This design was run with modified .lib files in place of the original ASAP7 PDK's. Gate delays, capacitances and power were changed (see the excerpt below), so these are not the results of the original ASAP7. The PDK's .lef, .gds and wire RC files are unchanged.

==> src/rtl/pixmem_pkg.sv <==
// Shared definitions for the pixel window responder.
//   state_t        : responder FSM encoding (3 bits)
//   WIN_LEFT/CTR/RIGHT : pixel slot indices inside rd_window (slot * PIX_W
//                    gives the LSB of that pixel; left sits in the MSBs)
//   addr_in_range  : address bounds check against the configured row depth
package pixmem_pkg;

  typedef enum logic [2:0] {
    ST_IDLE = 3'd0,
    ST_F0   = 3'd1,
    ST_F1   = 3'd2,
    ST_F2   = 3'd3,
    ST_F3   = 3'd4,
    ST_RESP = 3'd5,
    ST_WR   = 3'd6
  } state_t;

  localparam int WIN_LEFT  = 2;
  localparam int WIN_CTR   = 1;
  localparam int WIN_RIGHT = 0;

  // Both operands are widened to 32 bits by the caller so that a depth equal
  // to 2**ADDR_W still compares correctly.
  function automatic logic addr_in_range(input logic [31:0] addr,
                                         input logic [31:0] depth);
    return addr < depth;
  endfunction

endpackage

==> src/rtl/pixel_ram.sv <==
// Single-port pixel row storage.
//   clk   : clock, all activity on posedge
//   we    : write enable; mem[addr] <= wdata at the edge
//   re    : read enable; rdata <= mem[addr] at the edge (1-cycle latency)
//   addr  : shared read/write address, caller keeps it below DEPTH
//   wdata : write data
//   rdata : registered read data, holds when re is low
module pixel_ram #(
  parameter int PIX_W  = 1,
  parameter int DEPTH  = 64,
  parameter int ADDR_W = 6
) (
  input  logic              clk,
  input  logic              we,
  input  logic              re,
  input  logic [ADDR_W-1:0] addr,
  input  logic [PIX_W-1:0]  wdata,
  output logic [PIX_W-1:0]  rdata
);

  logic [PIX_W-1:0] mem [DEPTH];

  always_ff @(posedge clk) begin
    if (we) begin
      mem[addr] <= wdata;
    end
    if (re) begin
      rdata <= mem[addr];
    end
  end

endmodule

==> src/rtl/pixel_window_responder.sv <==
// Memory-side responder for the salt-and-pepper filter controller.
// Serves {left, centre, right} read windows, accepts filtered write-backs and
// lets a host preload the row while the responder is idle.
//   clk, rst          : clock and synchronous active-high reset
//   ld_en/addr/data   : host preload port, honoured only in IDLE
//   rd_req/addr       : window request; rd_ack pulses with rd_window valid
//   wr_req/addr/data  : write-back request; wr_ack pulses in the commit cycle
//   busy              : high whenever the FSM is not in IDLE
//   err               : sticky out-of-range flag, cleared only by rst
//
// Handshake: a requester raises req with address/data stable and holds it
// until the matching ack pulse; it must drop req in the ack cycle so that the
// following IDLE cycle does not see a fresh request. The block latches all
// request fields at the sampling edge, and rd_ack / wr_ack are never high in
// the same cycle because they decode from distinct FSM states.
module pixel_window_responder
  import pixmem_pkg::*;
#(
  parameter int PIX_W  = 1,
  parameter int DEPTH  = 64,
  parameter int ADDR_W = 6
) (
  input  logic               clk,
  input  logic               rst,
  input  logic               ld_en,
  input  logic [ADDR_W-1:0]  ld_addr,
  input  logic [PIX_W-1:0]   ld_data,
  input  logic               rd_req,
  input  logic [ADDR_W-1:0]  rd_addr,
  output logic               rd_ack,
  output logic [3*PIX_W-1:0] rd_window,
  input  logic               wr_req,
  input  logic [ADDR_W-1:0]  wr_addr,
  input  logic [PIX_W-1:0]   wr_data,
  output logic               wr_ack,
  output logic               busy,
  output logic               err
);

  localparam logic [ADDR_W-1:0] LAST_ADDR = ADDR_W'(DEPTH - 1);

  state_t             state;
  logic [ADDR_W-1:0]  a_q;         // latched centre address
  logic               rd_oor;      // latched read address was out of range
  logic [ADDR_W-1:0]  wr_addr_q;
  logic [PIX_W-1:0]   wr_data_q;
  logic               wr_ok_q;
  logic [PIX_W-1:0]   cap_l;
  logic [PIX_W-1:0]   cap_c;

  logic               ld_ok;
  logic               wr_ok;
  logic               rd_ok;
  logic [ADDR_W-1:0]  l_addr;
  logic [ADDR_W-1:0]  r_addr;
  logic [3*PIX_W-1:0] window_next;

  logic               ram_we;
  logic               ram_re;
  logic [ADDR_W-1:0]  ram_addr;
  logic [PIX_W-1:0]   ram_wdata;
  logic [PIX_W-1:0]   ram_rdata;

  assign ld_ok = addr_in_range(32'(ld_addr), 32'(DEPTH));
  assign wr_ok = addr_in_range(32'(wr_addr), 32'(DEPTH));
  assign rd_ok = addr_in_range(32'(rd_addr), 32'(DEPTH));

  // Row edges replicate the edge pixel instead of wrapping.
  assign l_addr = (a_q == '0)        ? '0        : a_q - ADDR_W'(1);
  assign r_addr = (a_q == LAST_ADDR) ? LAST_ADDR : a_q + ADDR_W'(1);

  assign rd_ack = (state == ST_RESP);
  assign wr_ack = (state == ST_WR);
  assign busy   = (state != ST_IDLE);

  // RAM port arbitration. The FSM only ever occupies one path per cycle, so
  // the state alone selects between load, write-back and fetch. Writes are
  // gated by rst so a reset edge never commits a pending write.
  always_comb begin
    ram_addr  = '0;
    ram_we    = 1'b0;
    ram_re    = 1'b0;
    ram_wdata = ld_data;
    case (state)
      ST_IDLE: begin
        ram_addr = ld_addr;
        ram_we   = ld_en && ld_ok && !rst;
      end
      ST_WR: begin
        ram_addr  = wr_addr_q;
        ram_wdata = wr_data_q;
        ram_we    = wr_ok_q && !rst;
      end
      ST_F0: begin
        ram_addr = l_addr;
        ram_re   = !rd_oor;
      end
      ST_F1: begin
        ram_addr = a_q;
        ram_re   = !rd_oor;
      end
      ST_F2: begin
        ram_addr = r_addr;
        ram_re   = !rd_oor;
      end
      default: begin
      end
    endcase
  end

  // In F3 the right pixel is still on the RAM output, so the window is
  // assembled from the two captured pixels plus the live read data.
  always_comb begin
    window_next = '0;
    if (!rd_oor) begin
      window_next[WIN_LEFT*PIX_W  +: PIX_W] = cap_l;
      window_next[WIN_CTR*PIX_W   +: PIX_W] = cap_c;
      window_next[WIN_RIGHT*PIX_W +: PIX_W] = ram_rdata;
    end
  end

  always_ff @(posedge clk) begin
    if (rst) begin
      state     <= ST_IDLE;
      err       <= 1'b0;
      rd_window <= '0;
    end else begin
      case (state)
        ST_IDLE: begin
          if (ld_en) begin
            if (!ld_ok) begin
              err <= 1'b1;
            end
          end else if (wr_req) begin
            wr_addr_q <= wr_addr;
            wr_data_q <= wr_data;
            wr_ok_q   <= wr_ok;
            if (!wr_ok) begin
              err <= 1'b1;
            end
            state <= ST_WR;
          end else if (rd_req) begin
            a_q    <= rd_addr;
            rd_oor <= !rd_ok;
            if (!rd_ok) begin
              err <= 1'b1;
            end
            state <= ST_F0;
          end
        end
        ST_F0: state <= ST_F1;
        ST_F1: begin
          cap_l <= ram_rdata;
          state <= ST_F2;
        end
        ST_F2: begin
          cap_c <= ram_rdata;
          state <= ST_F3;
        end
        ST_F3: begin
          rd_window <= window_next;
          state     <= ST_RESP;
        end
        ST_RESP: state <= ST_IDLE;
        ST_WR:   state <= ST_IDLE;
        default: state <= ST_IDLE;
      endcase
    end
  end

  pixel_ram #(
    .PIX_W  (PIX_W),
    .DEPTH  (DEPTH),
    .ADDR_W (ADDR_W)
  ) u_ram (
    .clk   (clk),
    .we    (ram_we),
    .re    (ram_re),
    .addr  (ram_addr),
    .wdata (ram_wdata),
    .rdata (ram_rdata)
  );

endmodule

==> config.mk <==
export PLATFORM = asap7
export DESIGN_NAME = pixel_window_responder
export DESIGN_NICKNAME = d
export VERILOG_FILES = /design/src/rtl/pixmem_pkg.sv /design/src/rtl/pixel_ram.sv /design/src/rtl/pixel_window_responder.sv
export SDC_FILE = /design/constraint.sdc
export NUM_CORES = 1
export LEC_CHECK = 0
export ABC_CLOCK_PERIOD_IN_PS = 675
export BUFFER_PORTS_ARGS = -buffer_cell BUFx2_ASAP7_75t_R
export CAP_MARGIN = 25
export CELL_PAD_IN_SITES_DETAIL_PLACEMENT = 0
export CELL_PAD_IN_SITES_GLOBAL_PLACEMENT = 1
export CORE_MARGIN = 1.2
export CORE_UTILIZATION = 40
export CORNER = TC
export DETAILED_ROUTE_END_ITERATION = 16
export GPL_TIMING_DRIVEN = 0
export PLACE_DENSITY_LB_ADDON = 0.1
export SYNTH_ARGS = -nofsm -noshare
export SYNTH_HDL_FRONTEND = slang
export SYNTH_SLANG_ARGS = --single-unit
export TC_NLDM_LIB_FILES = /design/modified/asap7sc7p5t_AO_RVT_TT_nldm_211120.lib /design/modified/asap7sc7p5t_INVBUF_RVT_TT_nldm_220122.lib /design/modified/asap7sc7p5t_OA_RVT_TT_nldm_211120.lib /design/modified/asap7sc7p5t_SIMPLE_RVT_TT_nldm_211120.lib /design/modified/asap7sc7p5t_SEQ_RVT_TT_nldm_220123.lib
export TNS_END_PERCENT = 100
==> constraint.sdc <==
# times in ps, capacitances in fF
create_clock -name clk -period 675 [get_ports clk]
set_clock_uncertainty 10 [all_clocks]
set_input_delay 0 -clock clk [delete_from_list [all_inputs] [get_ports clk]]
set_output_delay 0 -clock clk [all_outputs]
set_load 2 [all_outputs]
==> asap7_excerpts/config.mk <==
# Excerpt of asap7/config.mk
# A value set with ?= is a default, which the design's own settings replace.
export DONT_USE_CELLS          = *x1p*_ASAP7* *xp*_ASAP7*
export DONT_USE_CELLS          += SDF* ICG*
export PLACE_DENSITY ?= 0.60
export MIN_ROUTING_LAYER       ?= M2
export MIN_CLK_ROUTING_LAYER   ?= M4
export MAX_ROUTING_LAYER       ?= M7
==> asap7_excerpts/tech.lef <==
# Excerpt of asap7/lef/asap7_tech_1x_201209.lef
LAYER M2
  TYPE ROUTING ;
  DIRECTION HORIZONTAL ;
  WIDTH 0.018 ;
  PITCH 0.045 0.036 ;
END M2
LAYER M3
  TYPE ROUTING ;
  DIRECTION VERTICAL ;
  PITCH 0.036 ;
  WIDTH 0.018 ;
END M3
LAYER M4
  TYPE ROUTING ;
  DIRECTION HORIZONTAL ;
  PITCH 0.048 ;
  WIDTH 0.024 ;
END M4
LAYER M5
  TYPE ROUTING ;
  DIRECTION VERTICAL ;
  PITCH 0.048 ;
  WIDTH 0.024 ;
END M5
LAYER M6
  TYPE ROUTING ;
  DIRECTION HORIZONTAL ;
  PITCH 0.064 ;
  WIDTH 0.032 ;
END M6
LAYER M7
  TYPE ROUTING ;
  DIRECTION VERTICAL ;
  PITCH 0.064 ;
  WIDTH 0.032 ;
  TYPE ROUTING ;
  DIRECTION VERTICAL ;
END M7
# Excerpt of asap7/lef/asap7sc7p5t_28_R_1x_220121a.lef
SITE asap7sc7p5t
  CLASS CORE ;
  SIZE 0.054 BY 0.270 ;
END asap7sc7p5t
==> asap7_excerpts/setRC.tcl <==
# Excerpt of asap7/setRC.tcl
# Resistance in kohm and capacitance in fF, per um of wire. Final timing uses extracted values instead.
set_layer_rc -layer M2 -resistance 4.62311E-02 -capacitance 1.84542E-01
set_layer_rc -layer M3 -resistance 3.63251E-02 -capacitance 1.53955E-01
set_layer_rc -layer M4 -resistance 2.03083E-02 -capacitance 1.89434E-01
set_layer_rc -layer M5 -resistance 1.93005E-02 -capacitance 1.71593E-01
set_layer_rc -layer M6 -resistance 1.18619E-02 -capacitance 1.76146E-01
set_layer_rc -layer M7 -resistance 1.25311E-02 -capacitance 1.47030E-01
set_wire_rc -signal -resistance 3.23151E-02 -capacitance 1.73323E-01
set_wire_rc -clock -resistance 5.13971E-02 -capacitance 1.44549E-01
==> asap7_excerpts/modified/cells.lib <==
/* Modified .lib (not the original ASAP7 values) */
/* An excerpt, not the whole library; the values are the modified ones that the flow read. Cells:
   for some kinds of gate, the type with the most total area after synthesis of the first run. It
   also covers part of the worst setup path after synthesis of the first run. Some of that path's
   arcs have their delay table, with only the index points near the path's slews and loads. Where
   several tables fit an arc's edges, the slowest sets its delay; tables that set no delay on this
   path are left out. The other tables are samples, cut to their first index points. Units and
   nominal conditions, the same in each file, are given once. Everything else is left out. */
/* /design/modified/asap7sc7p5t_AO_RVT_TT_nldm_211120.lib (modified) */
library (asap7sc7p5t_AO_RVT_TT_nldm_211120) {
  delay_model : table_lookup;
  capacitive_load_unit (1,ff);
  leakage_power_unit : "1pW";
  time_unit : "1ps";
  voltage_unit : "1V";
  nom_voltage : 0.7;
  lu_table_template (delay_template_7x7_x1) {
    variable_1 : input_net_transition;
    variable_2 : total_output_net_capacitance;
  }
  cell (AO21x1_ASAP7_75t_R) {
    area : 0.08748;
    leakage_power () {
      value : 157.733;
    }
    pin (Y) {
      direction : output;
      function : "(A1 * A2) + (B)";
    }
    pin (A1) {
      direction : input;
      capacitance : 0.722832;
      rise_capacitance : 0.722832;
      fall_capacitance : 0.711723;
    }
    pin (A2) {
      direction : input;
      capacitance : 0.741026;
      rise_capacitance : 0.741026;
      fall_capacitance : 0.740493;
    }
    pin (B) {
      direction : input;
      capacitance : 0.741958;
      rise_capacitance : 0.733863;
      fall_capacitance : 0.741958;
    }
  }
  cell (AO221x1_ASAP7_75t_R) {
    area : 0.1458;
    pin (Y) {
      direction : output;
      function : "(A1 * A2) + (B1 * B2) + (C)";
      timing () {
        related_pin : "A2";
        timing_sense : positive_unate;
        timing_type : combinational;
        when : "(A1 * B1 * !B2 * !C)";
        cell_fall (delay_template_7x7_x1) {
          index_1 ("20, 40");
          index_2 ("0.72, 1.44");
          values ( \
            "36.9152, 40.9456", \
            "41.2656, 45.31" \
          );
        }
      }
    }
    pin (A1) {
      direction : input;
      capacitance : 0.613483;
      rise_capacitance : 0.604397;
      fall_capacitance : 0.613483;
    }
    pin (A2) {
      direction : input;
      capacitance : 0.568888;
      rise_capacitance : 0.56601;
      fall_capacitance : 0.568888;
    }
    pin (B1) {
      direction : input;
      capacitance : 0.673187;
      rise_capacitance : 0.672939;
      fall_capacitance : 0.673187;
    }
    pin (B2) {
      direction : input;
      capacitance : 0.63044;
      rise_capacitance : 0.63044;
      fall_capacitance : 0.623227;
    }
    pin (C) {
      direction : input;
      capacitance : 0.626155;
      rise_capacitance : 0.617828;
      fall_capacitance : 0.626155;
    }
  }
}
/* /design/modified/asap7sc7p5t_INVBUF_RVT_TT_nldm_220122.lib (modified) */
library (asap7sc7p5t_INVBUF_RVT_TT_nldm_211120) {
  lu_table_template (delay_template_7x7_x1) {
    variable_1 : input_net_transition;
    variable_2 : total_output_net_capacitance;
  }
  cell (BUFx2_ASAP7_75t_R) {
    area : 0.0729;
    leakage_power () {
      value : 133.697;
    }
    pin (Y) {
      direction : output;
      function : "A";
    }
    pin (A) {
      direction : input;
      capacitance : 0.491537;
      rise_capacitance : 0.491537;
      fall_capacitance : 0.491492;
    }
  }
  cell (BUFx3_ASAP7_75t_R) {
    area : 0.08748;
    pin (Y) {
      direction : output;
      function : "A";
      timing () {
        related_pin : "A";
        timing_sense : positive_unate;
        timing_type : combinational;
        cell_rise (delay_template_7x7_x1) {
          index_1 ("5, 10, 20, 40");
          index_2 ("2.88, 5.76");
          values ( \
            "22.1787, 27.4554", \
            "24.3789, 29.6523", \
            "28.4633, 33.7013", \
            "35.0862, 40.4119" \
          );
        }
      }
    }
    pin (A) {
      direction : input;
      capacitance : 0.579223;
      rise_capacitance : 0.579223;
      fall_capacitance : 0.579201;
    }
  }
  cell (INVx1_ASAP7_75t_R) {
    area : 0.04374;
    leakage_power () {
      value : 77.7614;
    }
    pin (Y) {
      direction : output;
      function : "!A";
      timing () {
        related_pin : "A";
        timing_sense : negative_unate;
        timing_type : combinational;
        cell_rise (delay_template_7x7_x1) {
          index_1 ("5, 10");
          index_2 ("0.72, 1.44");
          values ( \
            "6.28551, 8.95554", \
            "7.91642, 10.5705" \
          );
        }
      }
    }
    pin (A) {
      direction : input;
      capacitance : 0.576533;
      rise_capacitance : 0.576533;
      fall_capacitance : 0.576272;
    }
  }
}
/* /design/modified/asap7sc7p5t_OA_RVT_TT_nldm_211120.lib (modified) */
library (asap7sc7p5t_OA_RVT_TT_nldm_211120) {
  lu_table_template (delay_template_7x7_x1) {
    variable_1 : input_net_transition;
    variable_2 : total_output_net_capacitance;
  }
  power_lut_template (power_template_7x7_x1) {
    variable_1 : input_transition_time;
    variable_2 : total_output_net_capacitance;
  }
  cell (OAI21x1_ASAP7_75t_R) {
    area : 0.11664;
    leakage_power () {
      value : 179.309;
    }
    pin (Y) {
      direction : output;
      function : "(!A1 * !A2) + (!B)";
      timing () {
        related_pin : "A1";
        timing_sense : negative_unate;
        timing_type : combinational;
        cell_rise (delay_template_7x7_x1) {
          index_1 ("5, 10");
          index_2 ("0.72, 1.44");
          values ( \
            "8.3686, 10.6769", \
            "9.59737, 11.9289" \
          );
        }
      }
      internal_power () {
        related_pin : "B";
        when : "(!A1 * A2)";
        rise_power (power_template_7x7_x1) {
          index_1 ("5, 10");
          index_2 ("0.72, 1.44, 2.88");
          values ( \
            "0.516824, 0.522375, 0.531295", \
            "0.50177, 0.511824, 0.515478" \
          );
        }
      }
    }
    pin (A1) {
      direction : input;
      capacitance : 1.435;
      rise_capacitance : 1.435;
      fall_capacitance : 1.41519;
    }
    pin (A2) {
      direction : input;
      capacitance : 1.22872;
      rise_capacitance : 1.22872;
      fall_capacitance : 1.22862;
    }
    pin (B) {
      direction : input;
      capacitance : 1.61339;
      rise_capacitance : 1.61063;
      fall_capacitance : 1.61339;
    }
  }
}
/* /design/modified/asap7sc7p5t_SIMPLE_RVT_TT_nldm_211120.lib (modified) */
library (asap7sc7p5t_SIMPLE_RVT_TT_nldm_211120) {
  lu_table_template (delay_template_7x7_x1) {
    variable_1 : input_net_transition;
    variable_2 : total_output_net_capacitance;
  }
  power_lut_template (power_template_7x7_x1) {
    variable_1 : input_transition_time;
    variable_2 : total_output_net_capacitance;
  }
  cell (AND2x2_ASAP7_75t_R) {
    area : 0.08748;
    leakage_power () {
      value : 131.812;
    }
    pin (Y) {
      direction : output;
      function : "(A * B)";
      internal_power () {
        related_pin : "B";
        rise_power (power_template_7x7_x1) {
          index_1 ("5, 10, 20");
          index_2 ("1.44, 2.88, 5.76");
          values ( \
            "0.161089, 0.168382, 0.17585", \
            "0.157978, 0.165191, 0.172829", \
            "0.152373, 0.156559, 0.163221" \
          );
        }
      }
    }
    pin (A) {
      direction : input;
      capacitance : 0.463993;
      rise_capacitance : 0.463993;
      fall_capacitance : 0.451299;
    }
    pin (B) {
      direction : input;
      capacitance : 0.505269;
      rise_capacitance : 0.504984;
      fall_capacitance : 0.505269;
    }
  }
  cell (AND2x4_ASAP7_75t_R) {
    area : 0.1458;
    pin (Y) {
      direction : output;
      function : "(A * B)";
      timing () {
        related_pin : "A";
        timing_sense : positive_unate;
        timing_type : combinational;
        cell_fall (delay_template_7x7_x1) {
          index_1 ("5, 10, 20");
          index_2 ("5.76, 11.52, 23.04");
          values ( \
            "28.6382, 35.3974, 47.8316", \
            "30.882, 37.6434, 50.0804", \
            "35.6543, 42.3804, 54.8303" \
          );
        }
      }
    }
    pin (A) {
      direction : input;
      capacitance : 0.981907;
      rise_capacitance : 0.981907;
      fall_capacitance : 0.960134;
    }
    pin (B) {
      direction : input;
      capacitance : 0.94696;
      rise_capacitance : 0.946032;
      fall_capacitance : 0.94696;
    }
  }
  cell (NAND2x1_ASAP7_75t_R) {
    area : 0.08748;
    leakage_power () {
      value : 125.905;
    }
    pin (Y) {
      direction : output;
      function : "(!A) + (!B)";
    }
    pin (A) {
      direction : input;
      capacitance : 0.891165;
      rise_capacitance : 0.891165;
      fall_capacitance : 0.858574;
    }
    pin (B) {
      direction : input;
      capacitance : 0.891298;
      rise_capacitance : 0.889959;
      fall_capacitance : 0.891298;
    }
  }
  cell (NAND2x2_ASAP7_75t_R) {
    area : 0.1458;
    pin (Y) {
      direction : output;
      function : "(!A) + (!B)";
      timing () {
        related_pin : "A";
        timing_sense : negative_unate;
        timing_type : combinational;
        cell_rise (delay_template_7x7_x1) {
          index_1 ("20, 40");
          index_2 ("1.44, 2.88");
          values ( \
            "20.4964, 24.4839", \
            "27.7594, 33.1213" \
          );
        }
      }
    }
    pin (A) {
      direction : input;
      capacitance : 1.72985;
      rise_capacitance : 1.72985;
      fall_capacitance : 1.66279;
    }
    pin (B) {
      direction : input;
      capacitance : 1.83557;
      rise_capacitance : 1.83433;
      fall_capacitance : 1.83557;
    }
  }
  cell (NOR2x1_ASAP7_75t_R) {
    area : 0.08748;
    leakage_power () {
      value : 118.17;
    }
    pin (Y) {
      direction : output;
      function : "(!A * !B)";
      timing () {
        related_pin : "A";
        timing_sense : negative_unate;
        timing_type : combinational;
        cell_rise (delay_template_7x7_x1) {
          index_1 ("5, 10, 20");
          index_2 ("0.72, 1.44, 2.88");
          values ( \
            "9.4011, 12.243, 17.8417", \
            "10.9242, 13.7885, 19.4163", \
            "13.3423, 16.5296, 22.1876" \
          );
        }
      }
    }
    pin (A) {
      direction : input;
      capacitance : 1.15156;
      rise_capacitance : 1.1083;
      fall_capacitance : 1.15156;
    }
    pin (B) {
      direction : input;
      capacitance : 1.16976;
      rise_capacitance : 1.16976;
      fall_capacitance : 1.16692;
    }
  }
  cell (OR3x1_ASAP7_75t_R) {
    area : 0.08748;
    leakage_power () {
      value : 114.592;
    }
    pin (Y) {
      direction : output;
      function : "(A) + (B) + (C)";
    }
    pin (A) {
      direction : input;
      capacitance : 0.591509;
      rise_capacitance : 0.591509;
      fall_capacitance : 0.589412;
    }
    pin (B) {
      direction : input;
      capacitance : 0.553062;
      rise_capacitance : 0.541743;
      fall_capacitance : 0.553062;
    }
    pin (C) {
      direction : input;
      capacitance : 0.553348;
      rise_capacitance : 0.540973;
      fall_capacitance : 0.553348;
    }
  }
  cell (OR4x2_ASAP7_75t_R) {
    area : 0.11664;
    pin (Y) {
      direction : output;
      function : "(A) + (B) + (C) + (D)";
      timing () {
        related_pin : "C";
        timing_sense : positive_unate;
        timing_type : combinational;
        cell_fall (delay_template_7x7_x1) {
          index_1 ("5, 10, 20");
          index_2 ("1.44, 2.88, 5.76, 11.52");
          values ( \
            "65.7697, 72.6906, 83.6105, 101.209", \
            "67.3938, 74.3239, 85.1958, 102.825", \
            "70.3349, 77.2451, 88.1543, 105.789" \
          );
        }
      }
    }
    pin (A) {
      direction : input;
      capacitance : 0.594252;
      rise_capacitance : 0.594252;
      fall_capacitance : 0.593237;
    }
    pin (B) {
      direction : input;
      capacitance : 0.551577;
      rise_capacitance : 0.539858;
      fall_capacitance : 0.551577;
    }
    pin (C) {
      direction : input;
      capacitance : 0.548324;
      rise_capacitance : 0.536945;
      fall_capacitance : 0.548324;
    }
    pin (D) {
      direction : input;
      capacitance : 0.565738;
      rise_capacitance : 0.553435;
      fall_capacitance : 0.565738;
    }
  }
  cell (TIELOx1_ASAP7_75t_R) {
    area : 0.04374;
    leakage_power () {
      value : 1.98671;
    }
    pin (L) {
      direction : output;
      function : "0";
    }
  }
  cell (XNOR2x2_ASAP7_75t_R) {
    area : 0.16038;
    leakage_power () {
      value : 262.556;
    }
    pin (Y) {
      direction : output;
      function : "(A * B) + (!A * !B)";
      timing () {
        related_pin : "A";
        timing_sense : positive_unate;
        timing_type : combinational;
        when : "B";
        cell_rise (delay_template_7x7_x1) {
          index_1 ("5, 10");
          index_2 ("1.44, 2.88");
          values ( \
            "25.0254, 29.2488", \
            "26.3449, 30.5677" \
          );
        }
      }
    }
    pin (A) {
      direction : input;
      capacitance : 1.26445;
      rise_capacitance : 1.25891;
      fall_capacitance : 1.26445;
    }
    pin (B) {
      direction : input;
      capacitance : 1.22245;
      rise_capacitance : 1.22245;
      fall_capacitance : 1.0865;
    }
  }
}
/* /design/modified/asap7sc7p5t_SEQ_RVT_TT_nldm_220123.lib (modified) */
library (asap7sc7p5t_SEQ_RVT_TT_nldm_220123) {
  lu_table_template (delay_template_7x7) {
    variable_1 : input_net_transition;
    variable_2 : total_output_net_capacitance;
  }
  power_lut_template (passive_power_template_7x1) {
    variable_1 : input_transition_time;
  }
  cell (DFFHQNx1_ASAP7_75t_R) {
    area : 0.2916;
    leakage_power () {
      value : 172.303;
    }
    pin (QN) {
      direction : output;
      function : "IQN";
      timing () {
        related_pin : "CLK";
        timing_sense : non_unate;
        timing_type : rising_edge;
        cell_fall (delay_template_7x7) {
          index_1 ("5, 10");
          index_2 ("0.72, 1.44");
          values ( \
            "53.5679, 59.7423", \
            "55.6197, 61.7925" \
          );
        }
      }
    }
    pin (CLK) {
      direction : input;
      capacitance : 0.465241;
      rise_capacitance : 0.464978;
      fall_capacitance : 0.465241;
      internal_power () {
        when : "(!D * !QN)";
        fall_power (passive_power_template_7x1) {
          index_1 ("5, 10");
          values ( \
            "0.786157, 0.781455" \
          );
        }
      }
    }
    pin (D) {
      direction : input;
      capacitance : 0.547646;
      rise_capacitance : 0.547646;
      fall_capacitance : 0.544592;
    }
    ff (IQN,IQNN) {
      clocked_on : "CLK";
      next_state : "!D";
    }
  }
}
Results with the modified .lib:
# Yosys cells after proc, flatten, opt, wreduce, memory -nomap -nowiden

Memories as Yosys holds them, arrays and structs flattened. A register that Yosys moved wholly into a read port is not among the register bits.
Index checks and enable logic that the tools add are counted.

Multiplexer cells: 12
Reduce and logical (&&, ||, !) cells: 11
Bitwise logic cells: 3
Equal/unequal tests: 9
Add/sub/neg operators: 2

Operators by type and width:

| kind                                                               | count |
|---|---|
| 6-bit one-hot mux with 5 select lines                              | 1 |
| 3-bit one-hot mux with 5 select lines                              | 1 |
| 6-bit 2-to-1 mux                                                   | 2 |
| 3-bit == test, second input constant                               | 3 |
| 3-bit 2-to-1 mux                                                   | 3 |
| 6-bit by 1-bit adder with 6-bit output, second input constant      | 1 |
| 3-bit by 2-bit == test with 1-bit output, second input constant    | 2 |
| 6-bit == test, second input constant                               | 1 |
| 6-bit logical NOT                                                  | 1 |
| 2-bit AND reduction                                                | 3 |
| 6-bit by 1-bit subtractor with 6-bit output, second input constant | 1 |
| 5-bit AND reduction                                                | 1 |
| 1-bit 2-to-1 mux                                                   | 4 |
| 4-bit AND reduction                                                | 1 |
| 3-bit by 1-bit == test with 1-bit output, second input constant    | 1 |
| 3-bit logical NOT                                                  | 1 |
| 3-bit inequality test, second input constant                       | 1 |
| 1-bit inverter                                                     | 3 |
| 3-bit nonzero test                                                 | 1 |
| 3-bit OR reduction                                                 | 1 |
| 2-bit inequality test, second input constant                       | 1 |
| 1-bit one-hot mux with 2 select lines                              | 1 |
| 1-bit logical AND                                                  | 1 |
| 1-bit logical NOT                                                  | 1 |

Register bits: 21
Memories kept: 1
Input bits: 25
Word-level logic and storage cells: 45
Memory bits (writable): 64

Memory list:

| memory    | words | width | read ports | clocked after Yosys merged registers in | wr ports | line            | RTL |
|---|---|---|---|---|---|---|---|
| u_ram.mem | 64    | 1     | 1          | 1                                       | 1        | pixel_ram.sv:21 | `logic [PIX_W-1:0] mem [DEPTH];` |

# Depth between registers and ports, before layout

Gate-level depths: netlist of the first run.

Word-level depth: 5
Mapped depth: 12
Gate-level depth less buffers: 9

# Modules after synthesis

From an unflattened synthesis of the first run, not the netlist that was laid out.

Cell total of the unflattened synthesis: 589
Area, all modules: 70.815 um2

Modules (own cells, without submodules):

| module                 | seq. area each (um2) | area each (um2) | cells an instance | times used |
|---|---|---|---|---|
| pixel_ram              | 18.954               | 50.330          | 416               | 1 |
| pixel_window_responder | 6.124                | 20.485          | 173               | 1 |

# Worst setup path before layout of the first run

Ideal clock, no wire load.

Path type: register to register
Start: register a_q[2]
End: memory u_ram.mem[22]
Path buffers: 4
Setup time: 23.7 ps
Arrival: 520.2 ps
Clock period less this slack: 553.9 ps
Slack: 121.1 ps
Cell stages (with the launch flop): 13
Cell sequence: DFFHQNx1 BUFx6f OR4x2 OR5x1 AO221x1 BUFx6f AND2x4 NAND2x2 OR2x2 BUFx3 BUFx6f OR3x1 AND2x2

Longest elaborated chain between the ends: 3
Elaborated cells on any way between the ends: 7

RTL lines:

| item                                                                 | line                                                       | RTL |
|---|---|---|
| start: declaration                                                   | pixel_window_responder.sv:43                               | `logic [ADDR_W-1:0] a_q;` |
| start signal: assignment                                             | pixel_window_responder.sv:143                              | `a_q <= rd_addr;` |
| 6-bit by 1-bit adder with 6-bit output, or another cell as far along | pixel_window_responder.sv:70                               | `assign r_addr = (a_q == LAST_ADDR) ? LAST_ADDR : a_q + ADDR_W'(1);` |
| 6-bit 2-to-1 mux (on tied branches)                                  | pixel_window_responder.sv:70, pixel_window_responder.sv:69 |  |
| 6-bit one-hot mux with 5 select lines (*)                            | pixel_window_responder.sv:84                               | `case (state)` |
| end: declaration                                                     | pixel_ram.sv:21                                            |  |

Every way passes the cells marked *; elsewhere a longest branch is shown, timed or not.

# Worst setup path after layout of the first run

Start: register a_q[0]
End: memory u_ram.mem[22]

The elaborated chain is that of the path after synthesis.

# Use of the excerpt's cells after synthesis of the first run

Instances and area:

| cell type        | count | area (um2) |
|---|---|---|
| DFFHQNx1         | 86    | 25.078 |
| OAI21x1          | 69    | 8.048 |
| AND2x2           | 91    | 7.961 |
| OR3x1            | 74    | 6.474 |
| AO21x1           | 48    | 4.199 |
| BUFx2            | 31    | 2.260 |
| NAND2x1          | 19    | 1.662 |
| AO221x1          | 11    | 1.604 |
| NOR2x1           | 18    | 1.575 |
| BUFx3            | 10    | 0.875 |
| INVx1            | 18    | 0.787 |
| XNOR2x2          | 4     | 0.642 |
| NAND2x2          | 3     | 0.437 |
| AND2x4           | 1     | 0.146 |
| OR4x2            | 1     | 0.117 |
| TIELOx1          | 1     | 0.044 |
| other types (23) | 117   | 14.697 |
| all cells        | 602   | 76.603 |

# Slew, load and delay along the worst setup path after synthesis of the first run

Ideal clock, no wire load.

Path type: register to register
Clock arrival at the launching flip-flop: 0.0 ps

Arcs:

| cell type | pins    | edges      | input slew (ps) | output load (fF) | cell delay (ps) | output arrival (ps) |
|---|---|---|---|---|---|---|
| DFFHQNx1  | CLK->QN | rise->fall | 0.0             | 1.11             | 54.8            | 54.8 |
| BUFx6f    | A->Y    | fall->fall | 26.0            | 8.97             | 34.3            | 89.1 |
| OR4x2     | C->Y    | fall->fall | 19.0            | 4.41             | 82.7            | 171.9 |
| OR5x1     | E->Y    | fall->fall | 41.0            | 0.57             | 74.7            | 246.6 |
| AO221x1   | A2->Y   | fall->fall | 22.4            | 1.11             | 39.6            | 286.2 |
| BUFx6f    | A->Y    | fall->fall | 17.0            | 6.23             | 28.4            | 314.6 |
| AND2x4    | A->Y    | fall->fall | 14.8            | 6.68             | 34.3            | 348.8 |
| NAND2x2   | A->Y    | fall->rise | 21.3            | 2.01             | 22.6            | 371.4 |
| OR2x2     | A->Y    | rise->rise | 23.9            | 0.58             | 33.8            | 405.2 |
| BUFx3     | A->Y    | rise->rise | 12.5            | 4.35             | 28.1            | 433.3 |
| BUFx6f    | A->Y    | rise->rise | 21.3            | 12.15            | 33.9            | 467.3 |
| OR3x1     | B->Y    | rise->rise | 27.7            | 0.46             | 28.1            | 495.3 |
| AND2x2    | A->Y    | rise->rise | 13.4            | 0.55             | 24.8            | 520.2 |

Arrival: 520.2 ps
Required time: 641.3 ps
Slack: 121.1 ps

Results with the modified .lib:
==> run_results.csv, run 1 <==
group,metric,value,unit
setup_path,worstRegToRegCells,12,
sta,slew_viol_final,0,
setup_path,cp_slowest_cell,"OR4x2",
sta,min_period_over_period,89.79,%
detailed_routing,m3_wirelength,949,µm
setup_path,setup.worst_path.class,"flip-flop to flip-flop",
setup_path,path_cells,"BUFx4f, OR4x2, OR5x1, AO221x1, BUFx6f, AND2x4, NAND2x2, OR2x2, BUFx3, BUFx6f, OR3x1, AND2x2",
layout,syn_to_final_growth,15.02,%
sta,max_slew_margin,66.04,%
setup_path,critical_path.max_stage_delay,84,ps
floorplan,core-area,185.9,µm²
hold_path,hold_end,"state[1]",
sta,worst_pin_slew,108.7,ps
logic_synthesis,syn_nets,627,
setup_path,ff2ff_setup_slack,69,ps
power,ir_drop,1910,µV
sta,holdWs,7.816,ps
hold_path,hold_path_class,"primary input to flip-flop",
clock_tree,cts.clk_slew.worst_paths,34,ps
logic_synthesis,syn-cell-area,76.60,µm²
setup_path,worstPathRequired,739,ps
flow_run,maxCapViolCount,0,
layout,drive_gt1_share,44.76,%
logic_synthesis,synth_area_leader_cell,"DFFHQNx1",
setup_path,critical_path_arrival,670,ps
hold_path,holdCritStartpoint,"ld_en",
setup_path,timing.rr.end,"u_ram.mem[22]",
setup_path,timing.rr.start,"a_q[0]",
layout,nFillCells,972,
detailed_routing,drt_iter0_drc,79,
detailed_routing,drt-total-wl,1825,µm
floorplan,dieArea,263.7,µm²
logic_synthesis,ys_seq_area_share,32.74,%
placed_design,dp_slack,70.60,ps
setup_path,crit_path_max_fanout,10,
detailed_routing,dr_total_vias,5706,
clock_tree,cts_buffers,9,
clock_tree,cts.sinks,86,
logic_synthesis,synthesis.yosys.warnings,1,
floorplan,ios,32,
layout,fin_util,47.40,%
clock_tree,clock_latency,83,ps
detailed_routing,drt_first_pass_iters,4,
power,leakagePower,84.87,nW
detailed_routing,viasPerCell,7.001,
placed_design,finalWeightedCongestion,0.5501,
floorplan,initial_core_util,41.21,%
sta,finalSetupViolCount,0,
clock_tree,htreeDepth,3,
sta,worst_slack,68.92,ps
floorplan,rows,50,
placed_design,port_buffers,29,
logic_synthesis,synthAdderAreaFrac,0,%
detailed_routing,wl_m4,97,µm
detailed_routing,post_drt_wl_per_cell,2.239,µm
logic_synthesis,synthSimpleGateAreaFrac,29.98,%
grt,grt-ovfl-total,0,
sta,period_needed,606.1,ps
floorplan,die_y,16.24,µm
logic_synthesis,yosys-top-cells-area,"DFFHQNx1, OAI21x1, AND2x2, OR3x1, AO21x1",
grt,track_usage,8.483,%
setup_path,worst-path-buf-inv,4,
run_status,status,"completed",
hold_path,hold_depth,6,
logic_synthesis,synthCells,602,
clock_tree,cts_tree,"done",
detailed_routing,drcViolationCount,0,
sta,fmax,1650,MHz
setup_path,path_delay_family,"simple AND/OR/NAND/NOR gates",
detailed_routing,ant_nets,0,
placed_design,dp_hpwl,1255,µm
setup_path,startpoint_type,"flip-flop",
detailed_routing,m2_length,746,µm
logic_synthesis,synth_xor_xnor_area_share,0.8375,%
logic_synthesis,synth_comb_area_leader,"simple AND/OR/NAND/NOR gates",
clock_tree,clockBufferDepth,2,
logic_synthesis,yosysTopAreaCellShare,32.74,%
clock_tree,root_buffer,"BUFx4",
grt,grt_max_degree,15,
clock_tree,cts_setup_buffers,0,
power,powerDensity,9880,nW/µm²
layout,fin_nets,735,
floorplan,chipWidth,16.24,µm
logic_synthesis,synth_compound_area_share,26.70,%
layout,n_antenna_cell,0,
logic_synthesis,synth.avg_cell_area,0.1272,µm²
logic_synthesis,ys_ff_latch,86,
sta,final-hold-violation-count,0,
sta,rsz0062_at_grt,"no",
setup_path,cp_common_cell,"BUFx6f",
grt,grt_pass1_vias,5251,
grt,grt_first_pass_wirelength,2798,µm
sta,setup_tns,0,ps
logic_synthesis,synth_cell_types,39,
setup_path,cp-end-kind,"flip-flop",
## registers in the layout, indices dropped and copies added (netlist names)
name	cells
cap_c	1
u_ram.rdata	1
cap_l	1
wr_data_q	1
u_ram.mem	64
rd_window	3
state	3
wr_addr_q	6
a_q	6
## through the flow
step                      instances  area, µm²  power, mW
after global routing            815      88.11     0.8961
after detailed placement        731      81.63     0.7706
after global placement          731      81.63     0.7686
final                           815      88.11     0.8705
after floorplan                 602      76.60     0.7243
after CTS                       815      88.11     0.8721
## cells in the final DEF (no fill, tap or decap), types with 4 or more instances in the layout
| cell type | synthesis | final |
|---|---|---|
| AO21x1 | 48 | 48 |
| AND3x1 | 20 | 20 |
| OR2x2 | 13 | 13 |
| BUFx4 | 0 | 9 |
| XNOR2x2 | 4 | 4 |
| AOI21x1 | 10 | 10 |
| OA22x2 | 11 | 11 |
| BUFx3 | 10 | 10 |
| AO32x1 | 4 | 4 |
| NAND3x1 | 4 | 4 |
| BUFx12f | 5 | 5 |
| NAND2x1 | 19 | 19 |
| OA21x2 | 8 | 8 |
| BUFx2 | 31 | 128 |
| AND4x1 | 5 | 5 |
| BUFx6f | 11 | 11 |
| AO221x1 | 11 | 11 |
| DFFHQNx1 | 86 | 86 |
| BUFx4f | 3 | 4 |
| NOR2x1 | 18 | 18 |
| OAI21x1 | 69 | 69 |
| INVx3 | 0 | 4 |
| INVx1 | 18 | 18 |
| OA211x2 | 6 | 6 |
| OR3x1 | 74 | 74 |
| AND2x2 | 91 | 91 |
## cell families (layout without fill, tap and decap cells)
family / Yosys count / in the layout
compound gates: 177 / 177
xor+xnor: 4 / 4
buf+inv: 80 / 193
flops: 86 / 86
other cells: 1 / 1
simple gates: 254 / 254
## power breakdown
| group | internal [mW] | switching, mW | leakage [nW] |
|---|---|---|---|
| combinational | 0.219 | 0.194 | 68.8 |
| clock | 0.0360 | 0.0547 | 2.00 |
| sequential | 0.326 | 0.0408 | 14.1 |
| total | 0.581 | 0.290 | 84.9 |
## synth_stat cells
master    instances
NAND2x1          19
OA31x2            1
AO211x2           2
AO31x2            2
AO221x1          11
AO22x1            2
OR4x1             2
BUFx3            10
AO32x1            4
OR5x1             1
TIELOx1           1
OA22x2           11
AO21x1           48
AO33x2            1
BUFx6f           11
OR3x1            74
BUFx12f           5
OA21x2            8
AND5x1            2
INVx1            18
AND2x2           91
NAND2x2           3
OR2x2            13
XNOR2x2           4
OAI21x1          69
OA211x2           6
BUFx4f            3
BUFx2            31
NOR2x1           18
AND2x4            1
AOI22x1           1
AOI21x1          10
OR4x2             1
DFFHQNx1         86
NAND3x1           4
OA33x2            1
AND3x1           20
AND4x1            5
BUFx5             2
## repair_timing
action	CTS	global route
endpoints found under the hold margin	21	0
gates resized for setup	0	0
setup endpoints to repair	0	0
hold buffers	68	0
## cell type report
cell class              instances  area, µm²  area share [%]
multi-input cells             435      44.06           50.01
flip-flops and latches         86      25.08           28.46
repair buffers                 97      7.071           8.026
plain buffers                  62      6.634           7.529
well taps                     100      2.916           3.310
clock buffers                  10      1.035           1.175
inverters                      18     0.7873          0.8936
clock inverters                 6     0.4811          0.5461
tie cells                       1    0.04374         0.04964
## how the worst max path moves through the flow
stage / start / end / cells past startpoint
2_1_floorplan: a_q[2] / u_ram.mem[22] / 12
4_1_cts: a_q[0] / u_ram.mem[30] / 12
5_1_grt: a_q[0] / u_ram.mem[22] / 12
3_5_place_dp: a_q[0] / u_ram.mem[22] / 12
3_3_place_gp: a_q[2] / u_ram.mem[22] / 12
6_report: a_q[0] / u_ram.mem[22] / 12
## metal layers
metal  share of wire, %  GRT usage (%)  vias up
M1                    -              -     2305
M2                   41          18.45     3153
M3                   52          18.48      224
M4                  5.3          1.787       24
M5                  1.7          2.043        0
M6                    0              0        0
M7                    0              0        -
## worst register-to-register path, stage delays in order, from the launching register on
cell and delay [ps]:
DFFHQNx1 67, BUFx4f 39, OR4x2 87, OR5x1 78, AO221x1 40, BUFx6f 31
AND2x4 40, NAND2x2 26, OR2x2 36, BUFx3 35, BUFx6f 42, OR3x1 40
AND2x2 26
(Power assumes the default switching activity.)
==> inputs of run 2 (changes only) <==
- ABC_AREA: default -> 1
Results with the modified .lib:
==> run_results.csv, run 2 <==
group,metric,value,unit
run_status,status,"completed",
logic_synthesis,ys_ff_latch,86,
setup_path,cp-end-kind,"flip-flop",
detailed_routing,drt-total-wl,1627,µm
floorplan,ios,32,
clock_tree,cts.hold.buffers_added,60,
layout,largest_register_ffs,64,
flow_run,maxCapViolCount,0,
clock_tree,cts_tree,"done",
logic_synthesis,synth.avg_cell_area,0.1188,µm²
grt,grt_first_pass_wirelength,2559,µm
layout,syn_to_final_growth,14.16,%
detailed_routing,drcViolationCount,0,
setup_path,worstPathRequired,747,ps
logic_synthesis,yosysTopAreaCellShare,32.87,%
logic_synthesis,synth_common_cells,"NAND2x1, DFFHQNx1, INVx1, NOR2x1",
setup_path,setup.worst_path.class,"flip-flop to flip-flop",
layout,layout_common_cells,"NAND2x1, BUFx2, DFFHQNx1",
sta,setup_tns,0,ps
detailed_routing,dr_total_vias,5444,
clock_tree,clock_latency,83,ps
clock_tree,cts_resized,0,
layout,regMostFlops,"u_ram.mem",
logic_synthesis,syn_nets,667,
logic_synthesis,async_flop_share,0,%
setup_path,crit_path_max_fanout,10,
sta,finalSetupViolCount,0,
placed_design,finalWeightedCongestion,0.5374,
sta,rsz0062_at_grt,"no",
detailed_routing,post_drt_wl_per_cell,1.923,µm
logic_synthesis,ys_seq_area_share,32.87,%
power,power.total,0.8978,mW
hold_path,hold_path_class,"primary input to flip-flop",
layout,nFillCells,1008,
clock_tree,cts_buffers,9,
detailed_routing,m2_length,703,µm
floorplan,initial_core_util,41.20,%
logic_synthesis,synthesis.yosys.warnings,1,
sta,fmax,1900,MHz
detailed_routing,drt_iter0_drc,116,
sta,period_needed,526.3,ps
layout,drive_gt1_share,32.04,%
layout,fin_nets,767,
clock_tree,clockBufferDepth,2,
logic_synthesis,synth_area_leader_cell,"DFFHQNx1",
placed_design,dp_hpwl,1139,µm
sta,worst_pin_slew,140.0,ps
grt,grt_pass1_vias,5239,
logic_synthesis,syn-cell-area,76.28,µm²
floorplan,die_y,16.21,µm
grt,grt_max_degree,15,
sta,max_slew_margin,56.25,%
floorplan,chipWidth,16.21,µm
sta,final-hold-violation-count,0,
detailed_routing,ant_nets,0,
clock_tree,root_buffer,"BUFx4",
detailed_routing,m3_wirelength,799,µm
setup_path,startpoint_type,"flip-flop",
detailed_routing,viasPerCell,6.435,
clock_tree,htreeDepth,3,
logic_synthesis,yosys-top-cells-area,"DFFHQNx1, NAND2x1, OAI21x1, OA21x2, NOR2x1",
floorplan,core-area,185.2,µm²
layout,n_antenna_cell,0,
setup_path,critical_path_arrival,599,ps
detailed_routing,drt_first_pass_iters,4,
logic_synthesis,ys.flop_type,"DFFHQNx1",
power,ir_drop,2157,µV
clock_tree,cts_setup_buffers,0,
power,powerDensity,10310,nW/µm²
power,leakagePower,85.09,nW
sta,min_period_over_period,77.98,%
layout,layout_commonest_cell,"NAND2x1",
logic_synthesis,synth_most_common_cell,"NAND2x1",
clock_tree,cts.clk_slew.worst_paths,34,ps
clock_tree,cts.sinks,86,
grt,track_usage,7.760,%
placed_design,port_buffers,29,
logic_synthesis,synthCells,642,
floorplan,rows,50,
layout,largestRegisters,"u_ram.mem (64), a_q (6), wr_addr_q (6)",
logic_synthesis,synth_cell_types,32,
floorplan,dieArea,262.7,µm²
detailed_routing,wl_m4,79,µm
grt,grt-ovfl-total,0,
sta,slew_viol_final,0,
## run 2: changes by cell type in the layout (fill, tap and decap cells not counted), sizes merged, moves of 12 or more
cell	change
AND2	-88
BUF	-43
INV	+70
NAND2	+99
NOR2	+58
OA21	+55
OAI22	+12
OR3	-69
## run 2: worst paths after layout
check                     start       endpoint  slack (ps)  cells after the start
hold reg to reg   u_ram.mem[14]  u_ram.mem[14]          51                      1
setup / recovery         a_q[1]   u_ram.mem[9]         149                     11
setup reg to reg         a_q[1]   u_ram.mem[9]         149                     11
hold / removal          ld_data   u_ram.mem[6]           5                      6
## run 2: stage by stage
stage / std cells / hold slack, ps / util [%] / worst slack [ps] / cell area (µm²)
final: 846 / 4.924 / 47.03 / 148.7 / 87.09
after floorplan: 642 / -4.999 / - / 216.7 / 76.28
after CTS: 846 / 0.2789 / 47.03 / 151.7 / 87.09
after global routing: 846 / 1.044 / 47.03 / 131.1 / 87.09
after detailed placement: 771 / 15.70 / 43.91 / 156.8 / 81.31
after global placement: 771 / 15.66 / 43.91 / 159.0 / 81.31
## run 2: worst max-delay path, cell delays in order (launching register included)
cell and delay [ps]:
DFFHQNx1 94, NAND2x2 46, NOR2x2 26, NAND2x2 28, OAI21x1 25, OAI21x1 28
NOR2x2 25, NAND2x2 74, NOR2x2 63, NAND2x1 50, NOR2x1 17, AO21x2 30
## run 2: cells by family (layout without fill, tap and decap cells)
logic type,count (synthesis),in the layout,synth area share [%]
buf+inv,116,220,8.830
compound gates,197,197,27.69
flops,86,86,32.87
xor+xnor,4,4,0.8410
simple gates,238,238,29.70
other cells,1,1,0.05734
## run 2: layer usage
layer / part of all wire [%] / GRT usage (%) / vias up
M3: 49 / 16.08 / 190
M7: 0 / 0 / -
M5: 2.7 / 2.353 / 0
M1: - / - / 2259
M4: 4.9 / 1.578 / 34
M6: 0 / 0 / 0
M2: 43 / 17.54 / 2961
## run 2: where the power goes
part | internal [mW] | switching (mW) | leakage (nW)
clock | 0.0330 | 0.0547 | 1.87
sequential | 0.335 | 0.0274 | 14.2
combinational | 0.212 | 0.236 | 69.0
## run 2: area by class of cell
| cell class | count | area [µm²] | share of cell area (%) |
|---|---|---|---|
| Tie cell | 1 | 0.04374 | 0.05023 |
| Clock buffer | 9 | 0.9185 | 1.055 |
| Multi-Input combinational cell | 439 | 44.43 | 51.01 |
| Inverter | 88 | 3.995 | 4.587 |
| Buffer | 28 | 2.741 | 3.147 |
| Timing Repair Buffer | 89 | 6.488 | 7.450 |
| Tap cell | 100 | 2.916 | 3.348 |
| Sequential cell | 86 | 25.08 | 28.80 |
| Clock inverter | 6 | 0.4811 | 0.5525 |
==> inputs of run 3 (changes only) <==
- ABC_CLOCK_PERIOD_IN_PS: 675 -> 540
- clock period: 675 -> 540 ps (I/O delays scaled with it)
Results with the modified .lib:
==> run_results.csv, run 3 (synthesis gave the netlist of run 2 again) <==
group,metric,value,unit
run_status,status,"completed",
layout,nFillCells,1009,
detailed_routing,drt_iter0_drc,104,
floorplan,core-area,185.2,µm²
sta,min_period_over_period,94.03,%
clock_tree,clockBufferDepth,2,
grt,grt-ovfl-total,0,
setup_path,path_cells,"NAND2x2, NOR2x2, NAND2x2, OAI21x1, OAI21x1, NOR2x2, OAI21x1, BUFx4, NOR2x1, NAND2x1, OA21x2",
floorplan,chipWidth,16.21,µm
power,pwr-share-comb,50.0,%
detailed_routing,drcViolationCount,0,
layout,multi_input_area,44.43,µm²
detailed_routing,dr_total_vias,5419,
layout,layout_commonest_cell,"NAND2x1",
detailed_routing,drt-total-wl,1626,µm
hold_path,hold_end,"u_ram.mem[6]",
power,p_int,0.7272,mW
sta,fmax,1969,MHz
setup_path,setup.worst_path.class,"flip-flop to flip-flop",
layout,layout_common_cells,"NAND2x1, BUFx2, DFFHQNx1",
placed_design,finalWeightedCongestion,0.5374,
setup_path,timing.rr.start,"a_q[1]",
power,ir_drop,2523,µV
setup_path,worstRegToRegCells,11,
sta,period_needed,507.8,ps
layout,largestRegisters,"u_ram.mem (64), a_q (6), wr_addr_q (6)",
setup_path,crit_path_max_fanout,10,
layout,fin_nets,769,
flow_run,maxCapViolCount,0,
layout,ff_latch_area,25.08,µm²
sta,final-hold-violation-count,0,
sta,rsz0062_at_grt,"no",
detailed_routing,ant_nets,0,
power,switching_share,35.34,%
hold_path,hold_path_class,"primary input to flip-flop",
clock_tree,cts_resized,0,
setup_path,timing.rr.end,"u_ram.mem[2]",
setup_path,cp_common_cell,"OAI21x1",
clock_tree,htreeDepth,3,
placed_design,dp_hpwl,1139,µm
clock_tree,cts_buffers,9,
layout,regMostFlops,"u_ram.mem",
floorplan,die_y,16.21,µm
floorplan,ios,32,
setup_path,critical_path.max_stage_delay,94,ps
setup_path,critical_path_arrival,568,ps
detailed_routing,drt_first_pass_iters,4,
floorplan,dieArea,262.7,µm²
sta,max_slew_margin,66.77,%
layout,fin_util,47.13,%
layout,drive_gt1_share,32.22,%
sta,finalSetupViolCount,0,
layout,n_antenna_cell,0,
sta,worst_pin_slew,106.3,ps
grt,grt_max_degree,15,
power,power.share.clock,9.7,%
sta,slew_viol_final,0,
clock_tree,clock_latency,84,ps
grt,track_usage,7.760,%
power,power.total,1.125,mW
clock_tree,root_buffer,"BUFx4",
grt,grt_pass1_vias,5239,
setup_path,startpoint_type,"flip-flop",
setup_path,cp-end-kind,"flip-flop",
placed_design,port_buffers,29,
power,leakagePower,85.31,nW
detailed_routing,viasPerCell,6.390,
detailed_routing,post_drt_wl_per_cell,1.917,µm
power,pwr-share-seq,40.2,%
hold_path,holdCritStartpoint,"ld_data",
clock_tree,cts_tree,"done",
clock_tree,cts.sinks,86,
setup_path,worstPathRequired,601,ps
floorplan,initial_core_util,41.20,%
power,power_switching,0.3975,mW
setup_path,ff2ff_setup_slack,32,ps
clock_tree,cts.clk_slew.worst_paths,34,ps
sta,setup_tns,0,ps
power,powerDensity,12890,nW/µm²
floorplan,rows,50,
layout,largest_register_ffs,64,
setup_path,cp_slowest_cell,"DFFHQNx1",
hold_path,hold_depth,6,
layout,syn_to_final_growth,14.39,%
grt,grt_first_pass_wirelength,2559,µm
## run 3: worst max path at each step
stage               startpoint       endpoint  slack [ps]
floorplan               a_q[1]  u_ram.mem[55]          82
global placement        a_q[1]  u_ram.mem[49]          24
detailed placement      a_q[1]   u_ram.mem[9]          22
CTS                     a_q[1]   u_ram.mem[9]          17
global route            a_q[1]  u_ram.mem[20]          10
finish                  a_q[1]   u_ram.mem[2]          32
## run 3: metrics by stage
stage               instance area [µm²]  hold slack, ps  setup slack (ps)  cells
CTS                               87.09          0.2789             16.65    846
floorplan                         76.28          -4.999             81.72    642
finish                            87.26           4.850             32.23    848
global route                      87.26           1.044             10.07    848
detailed placement                81.31           15.70             21.76    771
global placement                  81.31           15.66             23.95    771
## run 3: layout make-up
| class | instances | area share, % |
|---|---|---|
| plain buffers | 28 | 3.141 |
| clock buffers | 9 | 1.053 |
| clock inverters | 6 | 0.5514 |
| inverters | 88 | 4.578 |
| multi-input cells | 439 | 50.91 |
| flip-flops and latches | 86 | 28.74 |
| well taps | 100 | 3.342 |
| tie cells | 1 | 0.05013 |
| repair buffers | 91 | 7.636 |
## run 3: power by group through the flow
stage / registers (mW) / clock network [mW] / logic, mW
floorplan: 0.463 / 0 / 0.493
global placement: 0.466 / 0 / 0.540
detailed placement: 0.467 / 0 / 0.542
CTS: 0.453 / 0.112 / 0.561
global route: 0.456 / 0.118 / 0.586
finish: 0.453 / 0.109 / 0.563
## run 3: what timing repair did
action / CTS / global route
hold buffers: 60 / 0
setup endpoints to repair: 0 / 5
setup buffers: 0 / 2
hold endpoints to repair: 22 / 0
## run 3: worst max-delay path, delay by kind of cell, from the launching register on
family / cells / cell delay, ps
simple gates: 6 / 241
buf+inv: 1 / 56
flops: 1 / 94
compound gates: 4 / 87
## run 3: layer usage
metal  share of wire [%]  vias up  wire length [µm]  GRT usage, %
M5                   2.8        0                45         2.353
M3                    49      200               802         16.08
M1                     -     2263                 -             -
M7                     0        -                 0             0
M4                   4.9       35                79         1.578
M6                     0        0                 0             0
M2                    43     2921               697         17.54
